### config.mk
export PLATFORM = asap7
export DESIGN_NAME = mem_req_arbiter
export DESIGN_NICKNAME = d
export VERILOG_FILES = /design/src/rtl/mem_req_arbiter.sv
export SDC_FILE = /design/constraint.sdc
export NUM_CORES = 1
export LEC_CHECK = 0
export BUFFER_PORTS_ARGS = -buffer_cell BUFx2_ASAP7_75t_R
export CORE_UTILIZATION = 55
export CORNER = BC
export CTS_CLUSTER_DIAMETER = 20
export DETAILED_ROUTE_END_ITERATION = 7
export GPL_TIMING_DRIVEN = 0
export HOLD_SLACK_MARGIN = 12.0
export PLACE_DENSITY = 0.86
export SKIP_CTS_REPAIR_TIMING = 1
export SKIP_LAST_GASP = 1
export SYNTH_ARGS = -nofsm -noshare
export SYNTH_HDL_FRONTEND = slang
export SYNTH_SLANG_ARGS = --single-unit
### constraint.sdc
# times in ps, capacitances in fF
create_clock -name clk -period 456 [get_ports clk]
set_input_delay 22.8 -clock clk [delete_from_list [all_inputs] [get_ports clk]]
set_output_delay 22.8 -clock clk [all_outputs]
set_load 3 [all_outputs]
### src/rtl/mem_req_arbiter.sv
// Read/write request arbiter between the L1 requesters and the single AXI burst bridge.
// Independent read and write FSMs; reads are held off while a write to the same line is in flight.
module mem_req_arbiter #(
    parameter int LINE_BEATS = 4,
    parameter int STARVE_MAX = 7
) (
    input  logic        clk,
    input  logic        rst,
    input  logic        ic_rreq_i,
    input  logic        dc_rreq_i,
    input  logic        uc_rreq_i,
    input  logic [31:0] ic_raddr_i,
    input  logic [31:0] dc_raddr_i,
    input  logic [31:0] uc_raddr_i,
    output logic        ic_rgnt_o,
    output logic        dc_rgnt_o,
    output logic        uc_rgnt_o,
    output logic        ic_rvalid_o,
    output logic        dc_rvalid_o,
    output logic        uc_rvalid_o,
    output logic [31:0] rdata_o,
    output logic        ic_rdone_o,
    output logic        dc_rdone_o,
    output logic        uc_rdone_o,
    input  logic        dc_wreq_i,
    input  logic [31:0] dc_waddr_i,
    input  logic        uc_wreq_i,
    input  logic [31:0] uc_waddr_i,
    input  logic [3:0]  uc_wstrb_i,
    output logic        dc_wgnt_o,
    output logic        uc_wgnt_o,
    output logic        dc_wdone_o,
    output logic        uc_wdone_o,
    output logic        bus_rreq_o,
    output logic [31:0] bus_raddr_o,
    output logic [7:0]  bus_rlen_o,
    input  logic        bus_rvalid_i,
    input  logic        bus_rlast_i,
    input  logic [31:0] bus_rdata_i,
    output logic        bus_wreq_o,
    output logic [31:0] bus_waddr_o,
    output logic [7:0]  bus_wlen_o,
    output logic [3:0]  bus_wstrb_o,
    output logic        bus_wsrc_o,
    input  logic        bus_bresp_i
);
    // state  | meaning
    // R_IDLE | no read outstanding; arbitrating among unblocked readers
    // R_BUSY | line/uncached read in flight for r_owner
    // W_IDLE | no write outstanding; arbitrating dcache > uncached
    // W_BUSY | write in flight, waiting for bus_bresp_i
    typedef enum logic {R_IDLE, R_BUSY} r_state_t;
    typedef enum logic {W_IDLE, W_BUSY} w_state_t;
    typedef enum logic [1:0] {OWN_IC, OWN_DC, OWN_UC} owner_t;

    localparam logic [7:0]  LINE_LEN   = 8'(LINE_BEATS - 1);
    localparam logic [2:0]  STARVE_LIM = 3'(STARVE_MAX);
    localparam logic [31:0] LINE_MASK  = 32'hFFFF_FFF0;

    r_state_t    r_state, r_state_d;
    w_state_t    w_state, w_state_d;
    owner_t      r_owner;
    logic [27:0] w_line;
    logic [2:0]  ic_wait;

    logic        w_win_dc, w_win_uc, w_win;
    logic [31:0] w_new_addr;
    logic        ic_ok, dc_ok, uc_ok;
    logic        r_win_ic, r_win_dc, r_win_uc, r_win;
    logic        r_last;

    assign w_win      = w_win_dc | w_win_uc;
    assign w_new_addr = dc_wreq_i ? dc_waddr_i : uc_waddr_i;

    // A read is blocked by the line of a write in flight or one being granted right now.
    assign ic_ok = ic_rreq_i &&
        !((w_state == W_BUSY && ic_raddr_i[31:4] == w_line) || (w_win && ic_raddr_i[31:4] == w_new_addr[31:4]));
    assign dc_ok = dc_rreq_i &&
        !((w_state == W_BUSY && dc_raddr_i[31:4] == w_line) || (w_win && dc_raddr_i[31:4] == w_new_addr[31:4]));
    assign uc_ok = uc_rreq_i &&
        !((w_state == W_BUSY && uc_raddr_i[31:4] == w_line) || (w_win && uc_raddr_i[31:4] == w_new_addr[31:4]));

    assign r_last = (r_state == R_BUSY) && bus_rvalid_i && bus_rlast_i;
    assign r_win  = r_win_ic | r_win_dc | r_win_uc;

    always_comb begin
        w_win_dc  = 1'b0;
        w_win_uc  = 1'b0;
        w_state_d = w_state;
        case (w_state)
            W_IDLE: begin
                if (dc_wreq_i) begin
                    w_win_dc  = 1'b1;
                    w_state_d = W_BUSY;
                end else if (uc_wreq_i) begin
                    w_win_uc  = 1'b1;
                    w_state_d = W_BUSY;
                end
            end
            W_BUSY: if (bus_bresp_i) w_state_d = W_IDLE;
        endcase
    end

    always_comb begin
        r_win_ic  = 1'b0;
        r_win_dc  = 1'b0;
        r_win_uc  = 1'b0;
        r_state_d = r_state;
        case (r_state)
            R_IDLE: begin
                if (ic_ok && ic_wait >= STARVE_LIM) r_win_ic = 1'b1;
                else if (dc_ok)                     r_win_dc = 1'b1;
                else if (uc_ok)                     r_win_uc = 1'b1;
                else if (ic_ok)                     r_win_ic = 1'b1;
                if (r_win_ic || r_win_dc || r_win_uc) r_state_d = R_BUSY;
            end
            R_BUSY: if (r_last) r_state_d = R_IDLE;
        endcase
    end

    always_ff @(posedge clk or negedge rst) begin
        if (!rst) begin
            r_state <= R_IDLE;
            w_state <= W_IDLE;
        end else begin
            r_state <= r_state_d;
            w_state <= w_state_d;
        end
    end

    always_ff @(posedge clk or negedge rst) begin
        if (!rst) begin
            r_owner     <= OWN_IC;
            ic_wait     <= 3'd0;
            w_line      <= 28'd0;
            ic_rgnt_o   <= 1'b0;
            dc_rgnt_o   <= 1'b0;
            uc_rgnt_o   <= 1'b0;
            ic_rdone_o  <= 1'b0;
            dc_rdone_o  <= 1'b0;
            uc_rdone_o  <= 1'b0;
            dc_wgnt_o   <= 1'b0;
            uc_wgnt_o   <= 1'b0;
            dc_wdone_o  <= 1'b0;
            uc_wdone_o  <= 1'b0;
            bus_raddr_o <= 32'd0;
            bus_rlen_o  <= 8'd0;
            bus_waddr_o <= 32'd0;
            bus_wlen_o  <= 8'd0;
            bus_wstrb_o <= 4'd0;
            bus_wsrc_o  <= 1'b0;
        end else begin
            ic_rgnt_o  <= r_win_ic;
            dc_rgnt_o  <= r_win_dc;
            uc_rgnt_o  <= r_win_uc;
            ic_rdone_o <= r_last && r_owner == OWN_IC;
            dc_rdone_o <= r_last && r_owner == OWN_DC;
            uc_rdone_o <= r_last && r_owner == OWN_UC;
            if (r_win) begin
                r_owner     <= r_win_ic ? OWN_IC : (r_win_dc ? OWN_DC : OWN_UC);
                bus_raddr_o <= r_win_ic ? (ic_raddr_i & LINE_MASK)
                             : (r_win_dc ? (dc_raddr_i & LINE_MASK) : uc_raddr_i);
                bus_rlen_o  <= r_win_uc ? 8'd0 : LINE_LEN;
            end
            if (r_win_ic)
                ic_wait <= 3'd0;
            else if (ic_ok && (r_win_dc || r_win_uc) && ic_wait != 3'h7)
                ic_wait <= ic_wait + 3'd1;

            dc_wgnt_o  <= w_win_dc;
            uc_wgnt_o  <= w_win_uc;
            dc_wdone_o <= (w_state == W_BUSY) && bus_bresp_i && !bus_wsrc_o;
            uc_wdone_o <= (w_state == W_BUSY) && bus_bresp_i && bus_wsrc_o;
            if (w_win) begin
                w_line      <= w_new_addr[31:4];
                bus_waddr_o <= w_win_dc ? (dc_waddr_i & LINE_MASK) : uc_waddr_i;
                bus_wlen_o  <= w_win_dc ? LINE_LEN : 8'd0;
                bus_wstrb_o <= w_win_dc ? 4'hF : uc_wstrb_i;
                bus_wsrc_o  <= w_win_uc;
            end
        end
    end

    assign bus_rreq_o  = (r_state == R_BUSY);
    assign bus_wreq_o  = (w_state == W_BUSY);
    assign ic_rvalid_o = bus_rvalid_i && r_state == R_BUSY && r_owner == OWN_IC;
    assign dc_rvalid_o = bus_rvalid_i && r_state == R_BUSY && r_owner == OWN_DC;
    assign uc_rvalid_o = bus_rvalid_i && r_state == R_BUSY && r_owner == OWN_UC;
    assign rdata_o     = bus_rdata_i;
endmodule

### asap7_excerpts/config.mk
# Excerpt of asap7/config.mk
# The design's config.mk overrides what is set with ?=.
export DONT_USE_CELLS          = *x1p*_ASAP7* *xp*_ASAP7*
export DONT_USE_CELLS          += SDF* ICG*
export IO_PLACER_H             ?= M4
export IO_PLACER_V             ?= M5
export MIN_ROUTING_LAYER       ?= M2
export MIN_CLK_ROUTING_LAYER   ?= M4
export MAX_ROUTING_LAYER       ?= M7
### asap7_excerpts/tech.lef
# Excerpt of asap7/lef/asap7_tech_1x_201209.lef
LAYER M2
  TYPE ROUTING ;
  DIRECTION HORIZONTAL ;
  WIDTH 0.018 ;
  PITCH 0.045 0.036 ;
END M2
LAYER M3
  TYPE ROUTING ;
  DIRECTION VERTICAL ;
  PITCH 0.036 ;
  WIDTH 0.018 ;
END M3
LAYER M4
  TYPE ROUTING ;
  DIRECTION HORIZONTAL ;
  PITCH 0.048 ;
  WIDTH 0.024 ;
END M4
LAYER M5
  TYPE ROUTING ;
  DIRECTION VERTICAL ;
  PITCH 0.048 ;
  WIDTH 0.024 ;
END M5
LAYER M6
  TYPE ROUTING ;
  DIRECTION HORIZONTAL ;
  PITCH 0.064 ;
  WIDTH 0.032 ;
END M6
LAYER M7
  TYPE ROUTING ;
  DIRECTION VERTICAL ;
  PITCH 0.064 ;
  WIDTH 0.032 ;
  TYPE ROUTING ;
  DIRECTION VERTICAL ;
END M7
# Excerpt of asap7/lef/asap7sc7p5t_28_R_1x_220121a.lef
SITE asap7sc7p5t
  CLASS CORE ;
  SIZE 0.054 BY 0.270 ;
END asap7sc7p5t
### asap7_excerpts/setRC.tcl
# Excerpt of asap7/setRC.tcl
# kohm/um and fF/um, for estimates until the routed wires are extracted.
set_layer_rc -layer M2 -resistance 4.62311E-02 -capacitance 1.84542E-01
set_layer_rc -layer M3 -resistance 3.63251E-02 -capacitance 1.53955E-01
set_layer_rc -layer M4 -resistance 2.03083E-02 -capacitance 1.89434E-01
set_layer_rc -layer M5 -resistance 1.93005E-02 -capacitance 1.71593E-01
set_layer_rc -layer M6 -resistance 1.18619E-02 -capacitance 1.76146E-01
set_layer_rc -layer M7 -resistance 1.25311E-02 -capacitance 1.47030E-01
set_wire_rc -signal -resistance 3.23151E-02 -capacitance 1.73323E-01
set_wire_rc -clock -resistance 5.13971E-02 -capacitance 1.44549E-01
### asap7_excerpts/cells.lib
/* An excerpt, not the whole library; the values are those that the flow read. It holds, for a
   selection of cell families, the type with the most total area after synthesis (run 1). Some cells
   of the worst setup path after layout (run 1) are included. Delay tables are given for some arcs
   of that path. Of an arc's conditions, only those that set its delay on the path are kept. Units
   and nominal conditions, the same in each file, are given once. Other cells, attributes and tables
   are omitted. */
/* asap7/lib/NLDM/asap7sc7p5t_AO_RVT_FF_nldm_211120.lib.gz */
library (asap7sc7p5t_AO_RVT_FF_nldm_211120) {
  delay_model : table_lookup;
  capacitive_load_unit (1,ff);
  leakage_power_unit : "1pW";
  time_unit : "1ps";
  voltage_unit : "1V";
  nom_temperature : 0;
  nom_voltage : 0.77;
  operating_conditions (PVT_0P77V_0C) {
    process : 1;
    temperature : 0;
    voltage : 0.77;
  }
  lu_table_template (delay_template_7x7_x1) {
    variable_1 : input_net_transition;
    variable_2 : total_output_net_capacitance;
  }
  cell (AO21x1_ASAP7_75t_R) {
    area : 0.08748;
    leakage_power () {
      value : 82.0151;
    }
    pin (Y) {
      direction : output;
      function : "(A1 * A2) + (B)";
      timing () {
        related_pin : "B";
        timing_sense : positive_unate;
        timing_type : combinational;
        when : "(!A1 * A2)";
        cell_fall (delay_template_7x7_x1) {
          index_1 ("5, 10, 20, 40, 80, 160, 320");
          index_2 ("0.72, 1.44, 2.88, 5.76, 11.52, 23.04, 46.08");
          values ( \
            "14.9859, 17.1689, 20.9613, 27.8794, 41.2786, 67.9014, 121.083", \
            "16.1007, 18.2854, 22.0666, 28.9953, 42.4014, 69.0261, 122.209", \
            "18.1893, 20.3957, 24.1997, 31.1317, 44.5267, 71.1549, 124.335", \
            "21.4145, 23.7052, 27.5874, 34.5734, 48.0512, 74.688, 127.859", \
            "26.231, 28.6314, 32.6428, 39.769, 53.2913, 80.0352, 133.199", \
            "33.7709, 36.3984, 40.5847, 47.8101, 61.3779, 88.0961, 141.433", \
            "45.2899, 48.1824, 52.787, 60.49, 74.245, 101.124, 154.347" \
          );
        }
      }
    }
    pin (A1) {
      direction : input;
      capacitance : 0.620008;
    }
    pin (A2) {
      direction : input;
      capacitance : 0.634173;
    }
    pin (B) {
      direction : input;
      capacitance : 0.634463;
    }
  }
}
/* asap7/lib/NLDM/asap7sc7p5t_INVBUF_RVT_FF_nldm_220122.lib.gz */
library (asap7sc7p5t_INVBUF_RVT_FF_nldm_211120) {
  cell (INVx1_ASAP7_75t_R) {
    area : 0.04374;
    leakage_power () {
      value : 32.6162;
    }
    pin (Y) {
      direction : output;
      function : "!A";
    }
    pin (A) {
      direction : input;
      capacitance : 0.683716;
    }
  }
}
/* asap7/lib/NLDM/asap7sc7p5t_OA_RVT_FF_nldm_211120.lib.gz */
library (asap7sc7p5t_OA_RVT_FF_nldm_211120) {
  lu_table_template (delay_template_7x7_x1) {
    variable_1 : input_net_transition;
    variable_2 : total_output_net_capacitance;
  }
  cell (OA21x2_ASAP7_75t_R) {
    area : 0.10206;
    leakage_power () {
      value : 118.393;
    }
    pin (Y) {
      direction : output;
      function : "(A1 * B) + (A2 * B)";
      timing () {
        related_pin : "B";
        timing_sense : positive_unate;
        timing_type : combinational;
        when : "(A1 * !A2)";
        cell_rise (delay_template_7x7_x1) {
          index_1 ("5, 10, 20, 40, 80, 160, 320");
          index_2 ("1.44, 2.88, 5.76, 11.52, 23.04, 46.08, 92.16");
          values ( \
            "16.2206, 18.7715, 23.1502, 31.1067, 46.4611, 76.8978, 137.659", \
            "17.1387, 19.688, 24.067, 32.0298, 47.3849, 77.8255, 138.587", \
            "18.9316, 21.4773, 25.8598, 33.8223, 49.1643, 79.6105, 140.368", \
            "21.713, 24.3251, 28.7729, 36.8195, 52.1936, 82.6403, 143.418", \
            "25.7161, 28.3808, 32.8934, 40.9589, 56.4464, 86.9932, 147.727", \
            "31.0501, 33.8855, 38.5195, 46.6284, 62.1785, 92.6434, 153.608", \
            "37.5161, 40.666, 45.6937, 54.1401, 69.7116, 100.244, 161.192" \
          );
        }
      }
    }
    pin (A1) {
      direction : input;
      capacitance : 0.618357;
    }
    pin (A2) {
      direction : input;
      capacitance : 0.64849;
    }
    pin (B) {
      direction : input;
      capacitance : 0.636321;
    }
  }
}
/* asap7/lib/NLDM/asap7sc7p5t_SIMPLE_RVT_FF_nldm_211120.lib.gz */
library (asap7sc7p5t_SIMPLE_RVT_FF_nldm_250407) {
  lu_table_template (delay_template_7x7) {
    variable_1 : input_net_transition;
    variable_2 : total_output_net_capacitance;
  }
  cell (OR3x1_ASAP7_75t_R) {
    area : 0.08748;
    pin (Y) {
      direction : output;
      function : "(A) + (B) + (C)";
      timing () {
        related_pin : "B";
        timing_sense : positive_unate;
        timing_type : combinational;
        cell_rise (delay_template_7x7) {
          index_1 ("5, 10, 20, 40, 80, 160, 320");
          index_2 ("0.72, 1.44, 2.88, 5.76, 11.52, 23.04, 46.08");
          values ( \
            "10.465, 12.5457, 16.4576, 24.0728, 39.1847, 69.3395, 129.615", \
            "11.9354, 14.0183, 17.9308, 25.5572, 40.6779, 70.8408, 131.114", \
            "14.0867, 16.209, 20.1569, 27.7995, 42.9295, 73.0971, 133.374", \
            "16.8454, 18.9615, 22.9153, 30.5989, 45.7668, 75.9396, 136.217", \
            "20.1797, 22.368, 26.316, 33.9728, 49.1718, 79.4249, 139.688", \
            "23.7771, 26.1307, 30.156, 37.7724, 52.9694, 83.2089, 143.625", \
            "26.5073, 29.2337, 33.5727, 41.271, 56.4909, 86.7424, 147.119" \
          );
        }
      }
    }
    pin (A) {
      direction : input;
      capacitance : 0.653695;
    }
    pin (B) {
      direction : input;
      capacitance : 0.613187;
    }
    pin (C) {
      direction : input;
      capacitance : 0.646268;
    }
  }
  cell (XNOR2x2_ASAP7_75t_R) {
    area : 0.16038;
    cell_leakage_power : 154.365;
    leakage_power () {
      value : 154.365;
    }
    pin (Y) {
      direction : output;
      function : "(A * B) + (!A * !B)";
    }
    pin (A) {
      direction : input;
      capacitance : 1.08224;
    }
    pin (B) {
      direction : input;
      capacitance : 1.01434;
    }
  }
}
/* asap7/lib/NLDM/asap7sc7p5t_SEQ_RVT_FF_nldm_220123.lib */
library (asap7sc7p5t_SEQ_RVT_FF_nldm_220123) {
  cell (DFFASRHQNx1_ASAP7_75t_R) {
    area : 0.37908;
    leakage_power () {
      value : 190.671;
    }
    pin (QN) {
      direction : output;
      function : "IQN";
    }
    pin (CLK) {
      direction : input;
      capacitance : 0.503152;
    }
    pin (D) {
      direction : input;
      capacitance : 0.623429;
    }
    pin (RESETN) {
      direction : input;
      capacitance : 0.802909;
    }
    pin (SETN) {
      direction : input;
      capacitance : 1.16446;
    }
    ff (IQN,IQNN) {
      clear : "!SETN";
      clocked_on : "CLK";
      next_state : "!D";
      preset : "!RESETN";
    }
  }
}
==> The excerpt's cells in the synthesized netlist (run 1) <==
{ "synth_cells_by_type": {"columns": ["lib_cell", "count", "total_area_um2"], "rows": [
  ["DFFASRHQNx1", 116, 43.973],
  ["XNOR2x2", 63, 10.104],
  ["AO21x1", 112, 9.798],
  ["OA21x2", 84, 8.573],
  ["INVx1", 159, 6.955],
  ["OR3x1", 26, 2.274],
  ["other types (35)", 407, 44.906],
  ["all cells", 967, 126.584]
]} }

==> Cell delays on the worst setup path of the routed design (run 1) <==
With extracted wires. A load is pins plus wire; the timer also models wire resistance, so a delay can differ from the table's value at that load.
{ "layout_launch": {"path_type": "flip-flop to flip-flop", "launch_clock_arrival_ps": 63.1} }
{ "layout_path_arcs": {"columns": ["lib_cell", "arc", "edges", "input_wire_delay_ps", "input_slew_ps", "fanout", "load_fF", "arc_delay_ps", "out_arrival_ps"], "rows": [
  ["DFFASRHQNx1", "CLK to QN", "rise to rise", 0.0, 12.0, 5, 7.04, 61.2, 124.3],
  ["NAND2x1", "A to Y", "rise to fall", 0.5, 52.7, 9, 7.50, 27.2, 152.0],
  ["AND2x2", "B to Y", "fall to fall", 1.2, 43.3, 8, 9.38, 34.1, 187.3],
  ["AO21x1", "B to Y", "fall to fall", 1.3, 29.3, 1, 1.72, 22.6, 211.2],
  ["OR4x1", "C to Y", "fall to fall", 0.3, 12.6, 1, 1.36, 28.8, 240.4],
  ["OR5x1", "A to Y", "fall to fall", 0.3, 13.4, 1, 0.64, 26.3, 267.0],
  ["OR5x2", "A to Y", "fall to fall", 0.0, 10.7, 3, 5.32, 41.2, 308.2],
  ["NAND2x2", "B to Y", "fall to rise", 1.0, 25.9, 9, 9.11, 23.3, 332.6],
  ["BUFx3", "A to Y", "rise to rise", 1.5, 34.9, 10, 8.68, 25.1, 359.2],
  ["OR3x1", "B to Y", "rise to rise", 1.5, 22.6, 1, 0.96, 15.1, 375.8],
  ["OA21x2", "B to Y", "rise to rise", 0.1, 8.6, 1, 1.28, 16.5, 392.4],
  ["BUFx2", "A to Y", "rise to rise", 0.2, 8.2, 1, 1.05, 13.2, 405.8],
  ["AO221x1", "B1 to Y", "rise to rise", 0.1, 6.4, 1, 0.67, 17.1, 423.1],
  ["BUFx2", "A to Y", "rise to rise", 0.1, 9.4, 1, 0.68, 13.0, 436.1]
]} }
{ "layout_path_end": {"arrival_time_ps": 436.1, "t_required_ps": 503.4, "setup_slack_ps": 67.3} }

==> impl_metrics.env, run 1 <==
export IMPL_outcome="finished, violations left"
export IMPL_violations="hold timing"
export IMPL_end_kind="flop"
export IMPL_gr_total_overflow=0
export IMPL_synth_seq_cells=116
export IMPL_yosys_area_top_type_share_pct=34.7
export IMPL_leakagePower_nw=95.7
export IMPL_yosysWarnings=1
export IMPL_fin_tns_setup_ps=0
export IMPL_dieWidth_um=17.2
export IMPL_grt_usage_pct=16.7
export IMPL_final_common_cell="BUFx2"
export IMPL_finClkSkew_ps=5.90
export IMPL_irDropWorstVdd_uv=6190
export IMPL_reg2reg_slack_ps=67
export IMPL_core_area_um2=225
export IMPL_fin_area_um2=185
export IMPL_cts_root_buf="BUFx4"
export IMPL_dr_pass1_iters=4
export IMPL_hold_depth=3
export IMPL_cts_tree="built"
export IMPL_ff2ff_path_depth=13
export IMPL_postPlaceCellArea_um2=156
export IMPL_powerDensity_nw_per_um2=14700
export IMPL_fmax_mhz=2570
export IMPL_rows=55
export IMPL_clk_latency_ps=65
export IMPL_cp_start_kind="flop"
export IMPL_die_h_um=17.2
export IMPL_port_buffers=281
export IMPL_fin_crit_ps=389
export IMPL_htreeDepth=4
export IMPL_slew_headroom_pct=62.9
export IMPL_critical_path_class="reg2reg"
export IMPL_vias=13700
export IMPL_initial_utilization_pct=56.4
export IMPL_hold_path_class="in2reg"
export IMPL_drive_above_1_share_pct=54.1
export IMPL_fin_nets=1905
export IMPL_hold_violations=2
export IMPL_drc=0
export IMPL_first_global_vias=11000
export IMPL_gp_congestion=0.704
export IMPL_synth_cell_type_count=41
export IMPL_cts_made_buffers=17
export IMPL_drt_wirelength_per_cell_um=2.59
export IMPL_ys_top_cells_by_area="DFFASRHQNx1, XNOR2x2, AO21x1"
export IMPL_syn_inst=967
export IMPL_yosysTopAreaCell="DFFASRHQNx1"
export IMPL_drtIter0Drc=363
export IMPL_arrival_ps=436
export IMPL_ant_nets=0
export IMPL_syn_area_per_cell_um2=0.131
export IMPL_grt_start_max_net_pins=47
export IMPL_syn_area_um2=127
export IMPL_wl_um=4730
export IMPL_area_delta_synth_final_pct=45.8
export IMPL_n_fill_cell=989
export IMPL_io_pins=338
export IMPL_via_per_inst=7.54
export IMPL_rsz0062_at_grt="no"
export IMPL_fin_ws_ps=67.3
export IMPL_grt_pass1_wl_um=6060
export IMPL_cts_sinks=116
export IMPL_period_share_pct=85.2
export IMPL_maxCapViolCount=0
export IMPL_final_cell_mix="BUFx2, INVx1, DFFASRHQNx1, TIEHIx1, AO21x1"
export IMPL_critPathMaxFanout=10
export IMPL_die_area_um2=295
export IMPL_ys_seq_area_share_pct=34.7
export IMPL_hold_ws_ps=-5.45
export IMPL_final_setup_viol_count=0
export IMPL_cts_path_max_buffers=2
export IMPL_crit_required_ps=503
export IMPL_dp_hpwl_um=3470
export IMPL_cts_clk_slew_worst_paths_ps=12
export IMPL_tightest_slew_ps=119
export IMPL_slew_viol_final=0
export IMPL_diodes=0
export IMPL_dp_slack_ps=103
## worst max-delay path, stage by stage (launching register included)
cell         delay, ps
DFFASRHQNx1         61
NAND2x1             27
AND2x2              34
AO21x1              23
OR4x1               29
OR5x1               26
OR5x2               41
NAND2x2             23
BUFx3               25
OR3x1               15
OA21x2              17
BUFx2               13
AO221x1             17
BUFx2               13
## path summary, 6_finish.rpt
check,startpoint,end
worst max register to register,bus_wreq_o,bus_raddr_o[14]
worst min register to register,ic_wait[2],ic_wait[2]
worst max-delay path,bus_wreq_o,bus_raddr_o[14]
worst min-delay path,uc_raddr_i[23],bus_raddr_o[23]
min in group asynchronous,rst,uc_rdone_o
max in group asynchronous,rst,bus_waddr_o[16]
## registers in the layout (all words and copies together) (netlist names), 2 cells and up
signal,cells
bus_wstrb_o,4
r_owner,2
ic_wait,3
w_line,28
bus_raddr_o,32
bus_waddr_o,32
## per-layer routing
layer / track usage (%) / wire [um] / vias up
M1: - / - / 4670
M2: 35.3 / 1260 / 6935
M3: 32.0 / 2260 / 1763
M4: 6.44 / 837 / 356
M5: 8.66 / 364 / 10
M6: 0 / 5 / 2
M7: 0 / 1 / -
## synth_stat cells, drive strengths merged
cell type and count:
AND3 9, XOR2 9, OAI22 30, AO221 38, AOI21 25, NOR3 1, AND4 1, AO21 113
OA222 1, NAND2 11, AND2 41, DFFASRHQN 116, OA211 5, OA31 2, AO22 42, AO222 3
OR4 34, TIELO 1, BUF 91, XNOR2 63, OR2 1, AOI22 4, AO32 4, OAI21 1
INV 161, OA21 84, OR3 26, NOR2 36, TIEHI 1, OR5 13
## power breakdown
| group | switching [mW] | leakage (nW) | internal, mW |
|---|---|---|---|
| Combinational | 0.698 | 77.5 | 0.809 |
| Sequential | 0.140 | 13.5 | 0.610 |
| Clock | 0.204 | 4.68 | 0.254 |
| Total | 1.04 | 95.7 | 1.67 |
## layout make-up
cell class              count  area [um2]  area share (%)
inverters                 161        7.10            3.85
tie cells                 128        5.60            3.03
flip-flops and latches    116        44.0            23.8
multi-input cells         597        67.7            36.7
clock inverters            13        2.20            1.19
repair buffers            587        43.3            23.5
well taps                 110        3.21            1.74
clock buffers              19        3.78            2.05
plain buffers              91        7.71            4.18
## stage by stage
stage / hold slack (ps) / power (mW) / std cells / utilization, %
5_1_grt: -7.03 / 2.77 / 1822 / 82.2
6_report: -5.45 / 2.72 / 1822 / 82.2
4_1_cts: -33.9 / 2.46 / 1518 / 72.3
3_3_place_gp: 33.0 / 1.99 / 1484 / 69.4
2_1_floorplan: 5.90 / 1.67 / 1093 / -
3_5_place_dp: 33.3 / 2.01 / 1486 / 69.7
## logic make-up (layout without fill, tap and decap cells)
group	Yosys count	count (layout)	share of synthesized area, %
DFF	116	116	34.7
and+or+nand+nor	173	173	13.0
buffers and inverters	252	871	11.7
AOI/OAI and AO/OA	352	352	31.4
xor gates and xnor gates	72	72	9.12
other	2	128	0.0691
Note: power is estimated with default switching activity, not from simulation.
==> run 2, diff against run 1 <==
Settings changed: CORE_ASPECT_RATIO set to 1.1.
==> run 2 against run 1 <==
Compared with the run above: the run still ends with hold timing unresolved; first-iteration DRC count increased by 0.28%; utilization decreased by 0.44 points; power about the same; final area about the same; register-to-register slack improved by 4 ps; largest power group unchanged; highest routed layer is now M6.
==> impl_metrics.env, run 2 (same netlist as run 1, synthesis figures left out) <==
export IMPL_final_common_cell="BUFx2"
export IMPL_maxCapViolCount=0
export IMPL_hold_start="ic_raddr_i[19]"
export IMPL_cts_tree="built"
export IMPL_via_per_inst=7.60
export IMPL_end_kind="flop"
export IMPL_slew_headroom_pct=39.4
export IMPL_cts_made_buffers=17
export IMPL_cts_path_max_buffers=2
export IMPL_arrival_ps=433
export IMPL_finClkSkew_ps=4.23
export IMPL_diodes=0
export IMPL_first_global_vias=11100
export IMPL_multi_input_area_um2=67.7
export IMPL_cts_clk_slew_worst_paths_ps=12
export IMPL_fin_nets=1906
export IMPL_dp_hpwl_um=3480
export IMPL_io_pins=338
export IMPL_tightest_slew_ps=194
export IMPL_fin_tns_setup_ps=0
export IMPL_cts_root_buf="BUFx4"
export IMPL_die_h_um=17.9
export IMPL_irDropWorstVdd_uv=4410
export IMPL_fin_crit_ps=385
export IMPL_crit_reg2reg_capture="bus_raddr_o[14]"
export IMPL_dr_pass1_iters=4
export IMPL_crit_slowest_cell="DFFASRHQNx1"
export IMPL_grt_pass1_wl_um=6030
export IMPL_rsz0062_at_grt="no"
export IMPL_htreeDepth=4
export IMPL_seqCellArea_um2=44.0
export IMPL_clk_latency_ps=64
export IMPL_hold_ws_ps=-1.48
export IMPL_gp_congestion=0.696
export IMPL_critical_path_class="reg2reg"
export IMPL_final_setup_viol_count=0
export IMPL_grt_usage_pct=16.9
export IMPL_area_delta_synth_final_pct=45.9
export IMPL_cts_sinks=116
export IMPL_dieWidth_um=16.5
export IMPL_gr_total_overflow=0
export IMPL_port_buffers=281
export IMPL_vias=13900
export IMPL_top_regs="bus_raddr_o: 32 flops, bus_waddr_o: 32 flops, w_line: 28 flops"
export IMPL_p_clk_share_pct=16.5
export IMPL_finalCoreUtilization_pct=81.8
export IMPL_drt_wirelength_per_cell_um=2.65
export IMPL_initial_utilization_pct=56.1
export IMPL_hold_path_class="in2reg"
export IMPL_fmax_mhz=2600
export IMPL_ff2ff_path_depth=13
export IMPL_comb_power_share_pct=55.9
export IMPL_die_area_um2=295
export IMPL_cp_common_cell="BUFx2"
export IMPL_crit_buf_inv=3
export IMPL_wl_um=4860
export IMPL_drtIter0Drc=364
export IMPL_powerDensity_nw_per_um2=14700
export IMPL_path_delay_family="simple AND/OR/NAND/NOR gates"
export IMPL_ant_nets=0
export IMPL_p_switching_mw=1.05
export IMPL_hold_violations=1
export IMPL_period_share_pct=84.4
export IMPL_rows=58
export IMPL_drc=0
export IMPL_drive_above_1_share_pct=54.1
export IMPL_critPathMaxFanout=10
export IMPL_hold_depth=4
export IMPL_final_cell_mix="BUFx2, INVx1, DFFASRHQNx1, TIEHIx1, AO21x1"
export IMPL_core_area_um2=226
export IMPL_holdPathEnd="bus_raddr_o[19]"
export IMPL_swShare_pct=38.8
export IMPL_timing_rr_start="bus_wreq_o"
export IMPL_outcome="finished, violations left"
export IMPL_n_fill_cell=1011
export IMPL_cp_cell_sequence="NAND2x1 -> AND2x2 -> AO21x1 -> OR4x1 -> OR5x1 -> OR5x2 -> NAND2x2 -> BUFx3 -> OR3x1 -> OA21x2 -> BUFx2 -> AO221x1 -> BUFx2"
export IMPL_reg2reg_slack_ps=71
export IMPL_grt_start_max_net_pins=60
export IMPL_crit_required_ps=504
export IMPL_cp_start_kind="flop"
export IMPL_power_frac_seq_pct=27.6
export IMPL_leakagePower_nw=95.3
export IMPL_slew_viol_final=0
export IMPL_critPathMaxStageDelay_ps=60
export IMPL_p_int_mw=1.66
export IMPL_violations="hold timing"
[run 2: power by group through the flow]
stage               logic (mW)  registers, mW  clock network [mW]
floorplan                0.953          0.721                   0
global placement          1.24          0.749                   0
detailed placement        1.26          0.749                   0
CTS                       1.26          0.741               0.446
global route              1.55          0.753               0.458
finish                    1.52          0.750               0.448
[run 2: cell type report]
type / instances / share of cell area (%)
multi-input combinational: 597 / 36.7
sequential: 116 / 23.8
timing repair buffer: 588 / 23.4
buffer: 91 / 4.18
inverter: 161 / 3.85
tie: 128 / 3.03
clock buffer: 18 / 1.92
tap: 116 / 1.83
clock inverter: 14 / 1.34
[run 2: tightest hold or removal path: cells and delay by family]
kind            cells  cell delay [ps]
buf+inv             2               24
compound gates      1               16
simple gates        1               10
[run 2: routing by layer]
metal	wire length [um]	global-route usage [%]
M3	2350	32.5
M6	6	0
M4	866	5.76
M2	1150	34.6
M5	482	10.7
M7	0	0
[run 2: worst max-delay path by stage]
stage	start	end	cells after the start
6_report	bus_wreq_o	bus_raddr_o[14]	13
4_1_cts	bus_wreq_o	bus_raddr_o[24]	11
3_5_place_dp	dc_wreq_i	bus_raddr_o[20]	13
2_1_floorplan	w_line[0]	ic_wait[2]	11
3_3_place_gp	dc_wreq_i	bus_raddr_o[19]	13
5_1_grt	bus_wreq_o	bus_raddr_o[13]	13
[run 2: through the flow]
step	power, mW	cells	hold slack (ps)	area (um2)	setup slack [ps]
final	2.72	1829	-1.48	185	71.1
after global routing	2.76	1829	-4.03	185	70.5
after CTS	2.45	1523	-32.2	162	105
after detailed placement	2.01	1491	33.5	156	102
after global placement	1.99	1490	33.3	156	106
after floorplan	1.67	1093	5.90	132	146
==> run 3, diff against run 2 <==
Settings changed: CORE_UTILIZATION 55 to 48, PLACE_DENSITY 0.86 to 0.8.
Clock period 456 ps to 350 ps, I/O delays scaled along.
==> run 3 against run 2 <==
Compared with the run above: the run still ends with hold timing unresolved; routed wire length shrank 1.4%; sequential share of layout area shrank 0.15 points; critical path depth shrank 1; clock skew grew 0.33 ps.
==> impl_metrics.env, run 3 (same netlist as run 1, synthesis figures left out) <==
export IMPL_fmax_mhz=2890
export IMPL_drc=0
export IMPL_irDropWorstVdd_uv=6510
export IMPL_initial_utilization_pct=49.0
export IMPL_cts_sinks=116
export IMPL_placedCellCount=1500
export IMPL_power_frac_seq_pct=28.3
export IMPL_powerDensity_nw_per_um2=18500
export IMPL_finClkSkew_ps=4.56
export IMPL_path_delay_family="simple AND/OR/NAND/NOR gates"
export IMPL_comb_power_share_pct=54.6
export IMPL_n_fill_cell=1292
export IMPL_final_common_cell="BUFx2"
export IMPL_cp_cell_sequence="BUFx3 -> NAND2x1 -> AND2x2 -> AO21x1 -> OR4x1 -> OR5x1 -> OR5x2 -> AO21x1 -> AO21x1 -> BUFx3 -> NOR2x1 -> AO221x1"
export IMPL_drt_wirelength_per_cell_um=2.60
export IMPL_gr_total_overflow=0
export IMPL_hold_path_class="in2reg"
export IMPL_die_area_um2=333
export IMPL_drive_above_1_share_pct=54.3
export IMPL_violations="hold timing"
export IMPL_wl_um=4790
export IMPL_grt_usage_pct=15.1
export IMPL_final_cell_count_no_fill=1843
export IMPL_cts_tree="built"
export IMPL_outcome="finished, violations left"
export IMPL_tightest_slew_ps=135
export IMPL_die_h_um=19.0
export IMPL_p_int_mw=2.09
export IMPL_first_global_vias=10800
export IMPL_crit_slowest_cell="DFFASRHQNx1"
export IMPL_drtIter0Drc=283
export IMPL_maxCapViolCount=0
export IMPL_port_buffers=281
export IMPL_ant_nets=0
export IMPL_leakagePower_nw=95.8
export IMPL_arrival_ps=395
export IMPL_crit_buf_inv=2
export IMPL_cts_made_buffers=17
export IMPL_seqCellArea_um2=44.0
export IMPL_dp_slack_ps=2.19
export IMPL_postPlaceCellArea_um2=157
export IMPL_period_share_pct=99.0
export IMPL_swShare_pct=39.2
export IMPL_dp_hpwl_um=3550
export IMPL_fin_tns_setup_ps=0
export IMPL_cts_path_max_buffers=2
export IMPL_final_cell_mix="BUFx2, INVx1, DFFASRHQNx1, TIEHIx1, AO21x1"
export IMPL_fin_crit_ps=346
export IMPL_p_switching_mw=1.35
export IMPL_htreeDepth=4
export IMPL_p_clk_share_pct=17.2
export IMPL_cts_clk_slew_worst_paths_ps=13
export IMPL_slew_headroom_pct=57.7
export IMPL_io_pins=338
export IMPL_grt_start_max_net_pins=46
export IMPL_hold_violations=20
export IMPL_multi_input_area_um2=67.7
export IMPL_total_power_mw=3.44
export IMPL_fin_area_um2=186
export IMPL_grt_pass1_wl_um=6080
export IMPL_gp_congestion=0.669
export IMPL_critPathMaxFanout=10
export IMPL_dr_pass1_iters=4
export IMPL_via_per_inst=7.30
export IMPL_end_kind="flop"
export IMPL_slew_viol_final=0
export IMPL_area_delta_synth_final_pct=46.8
export IMPL_clk_latency_ps=66
export IMPL_finalCoreUtilization_pct=71.9
export IMPL_cp_start_kind="flop"
export IMPL_vias=13500
export IMPL_diodes=0
export IMPL_critical_path_class="reg2reg"
export IMPL_dieWidth_um=17.5
export IMPL_cts_root_buf="BUFx4"
export IMPL_fin_ws_ps=3.66
export IMPL_fin_nets=1912
export IMPL_final_setup_viol_count=0
export IMPL_cp_common_cell="AO21x1"
export IMPL_top_regs="bus_raddr_o: 32 flops, bus_waddr_o: 32 flops, w_line: 28 flops"
export IMPL_core_area_um2=259
export IMPL_crit_required_ps=399
export IMPL_critPathMaxStageDelay_ps=47
export IMPL_rows=62
export IMPL_hold_ws_ps=-11.7
## run 3: cell types whose count changed in the layout (fill, tap and decap cells not counted), sizes merged
cell,previous run,this run
BUF,697,702
CKINVDC,5,6
## run 3: worst register-to-register path: cells and delay by family (launching register included)
family                 cells  stage delay, ps
AO/OA/AOI/OAI              4              88
buffers and inverters      2              45
flip-flops                 1              47
AND/OR/NAND/NOR            6             151
## run 3: cell type report
cell class / instances / share of cell area, %
multi-input combinational: 597 / 36.4
clock inverter: 15 / 1.55
inverter: 161 / 3.82
tie: 128 / 3.01
timing repair buffer: 594 / 23.6
tap: 124 / 1.95
buffer: 91 / 4.15
clock buffer: 17 / 1.81
sequential: 116 / 23.7
## run 3: worst paths after layout
path                                from         endpoint  slack, ps  cells past startpoint
min reg2reg                   ic_wait[2]       ic_wait[2]         40                      1
max in group asynchronous            rst   bus_waddr_o[8]        296                      5
max reg2reg                   bus_wreq_o  bus_raddr_o[25]          4                     12
min in group asynchronous            rst   bus_raddr_o[1]         11                      6
min                        uc_raddr_i[1]   bus_raddr_o[1]        -12                      4
max                           bus_wreq_o  bus_raddr_o[25]          4                     12
## run 3: metal layers
metal	routed length, um	GRT usage [%]	up-vias
M3	2260	28.3	1585
M1	-	-	4684
M2	1310	31.7	6818
M6	2	0	0
M5	408	9.45	6
M4	808	5.40	367
M7	0	0	-
## run 3: power groups by stage
stage               combinational [mW]  sequential, mW  clock [mW]
CTS                               1.65           0.965       0.588
global placement                  1.63           0.977           0
global route                      1.93           0.977       0.604
floorplan                         1.24           0.939           0
detailed placement                1.64           0.976           0
finish                            1.88           0.972       0.591
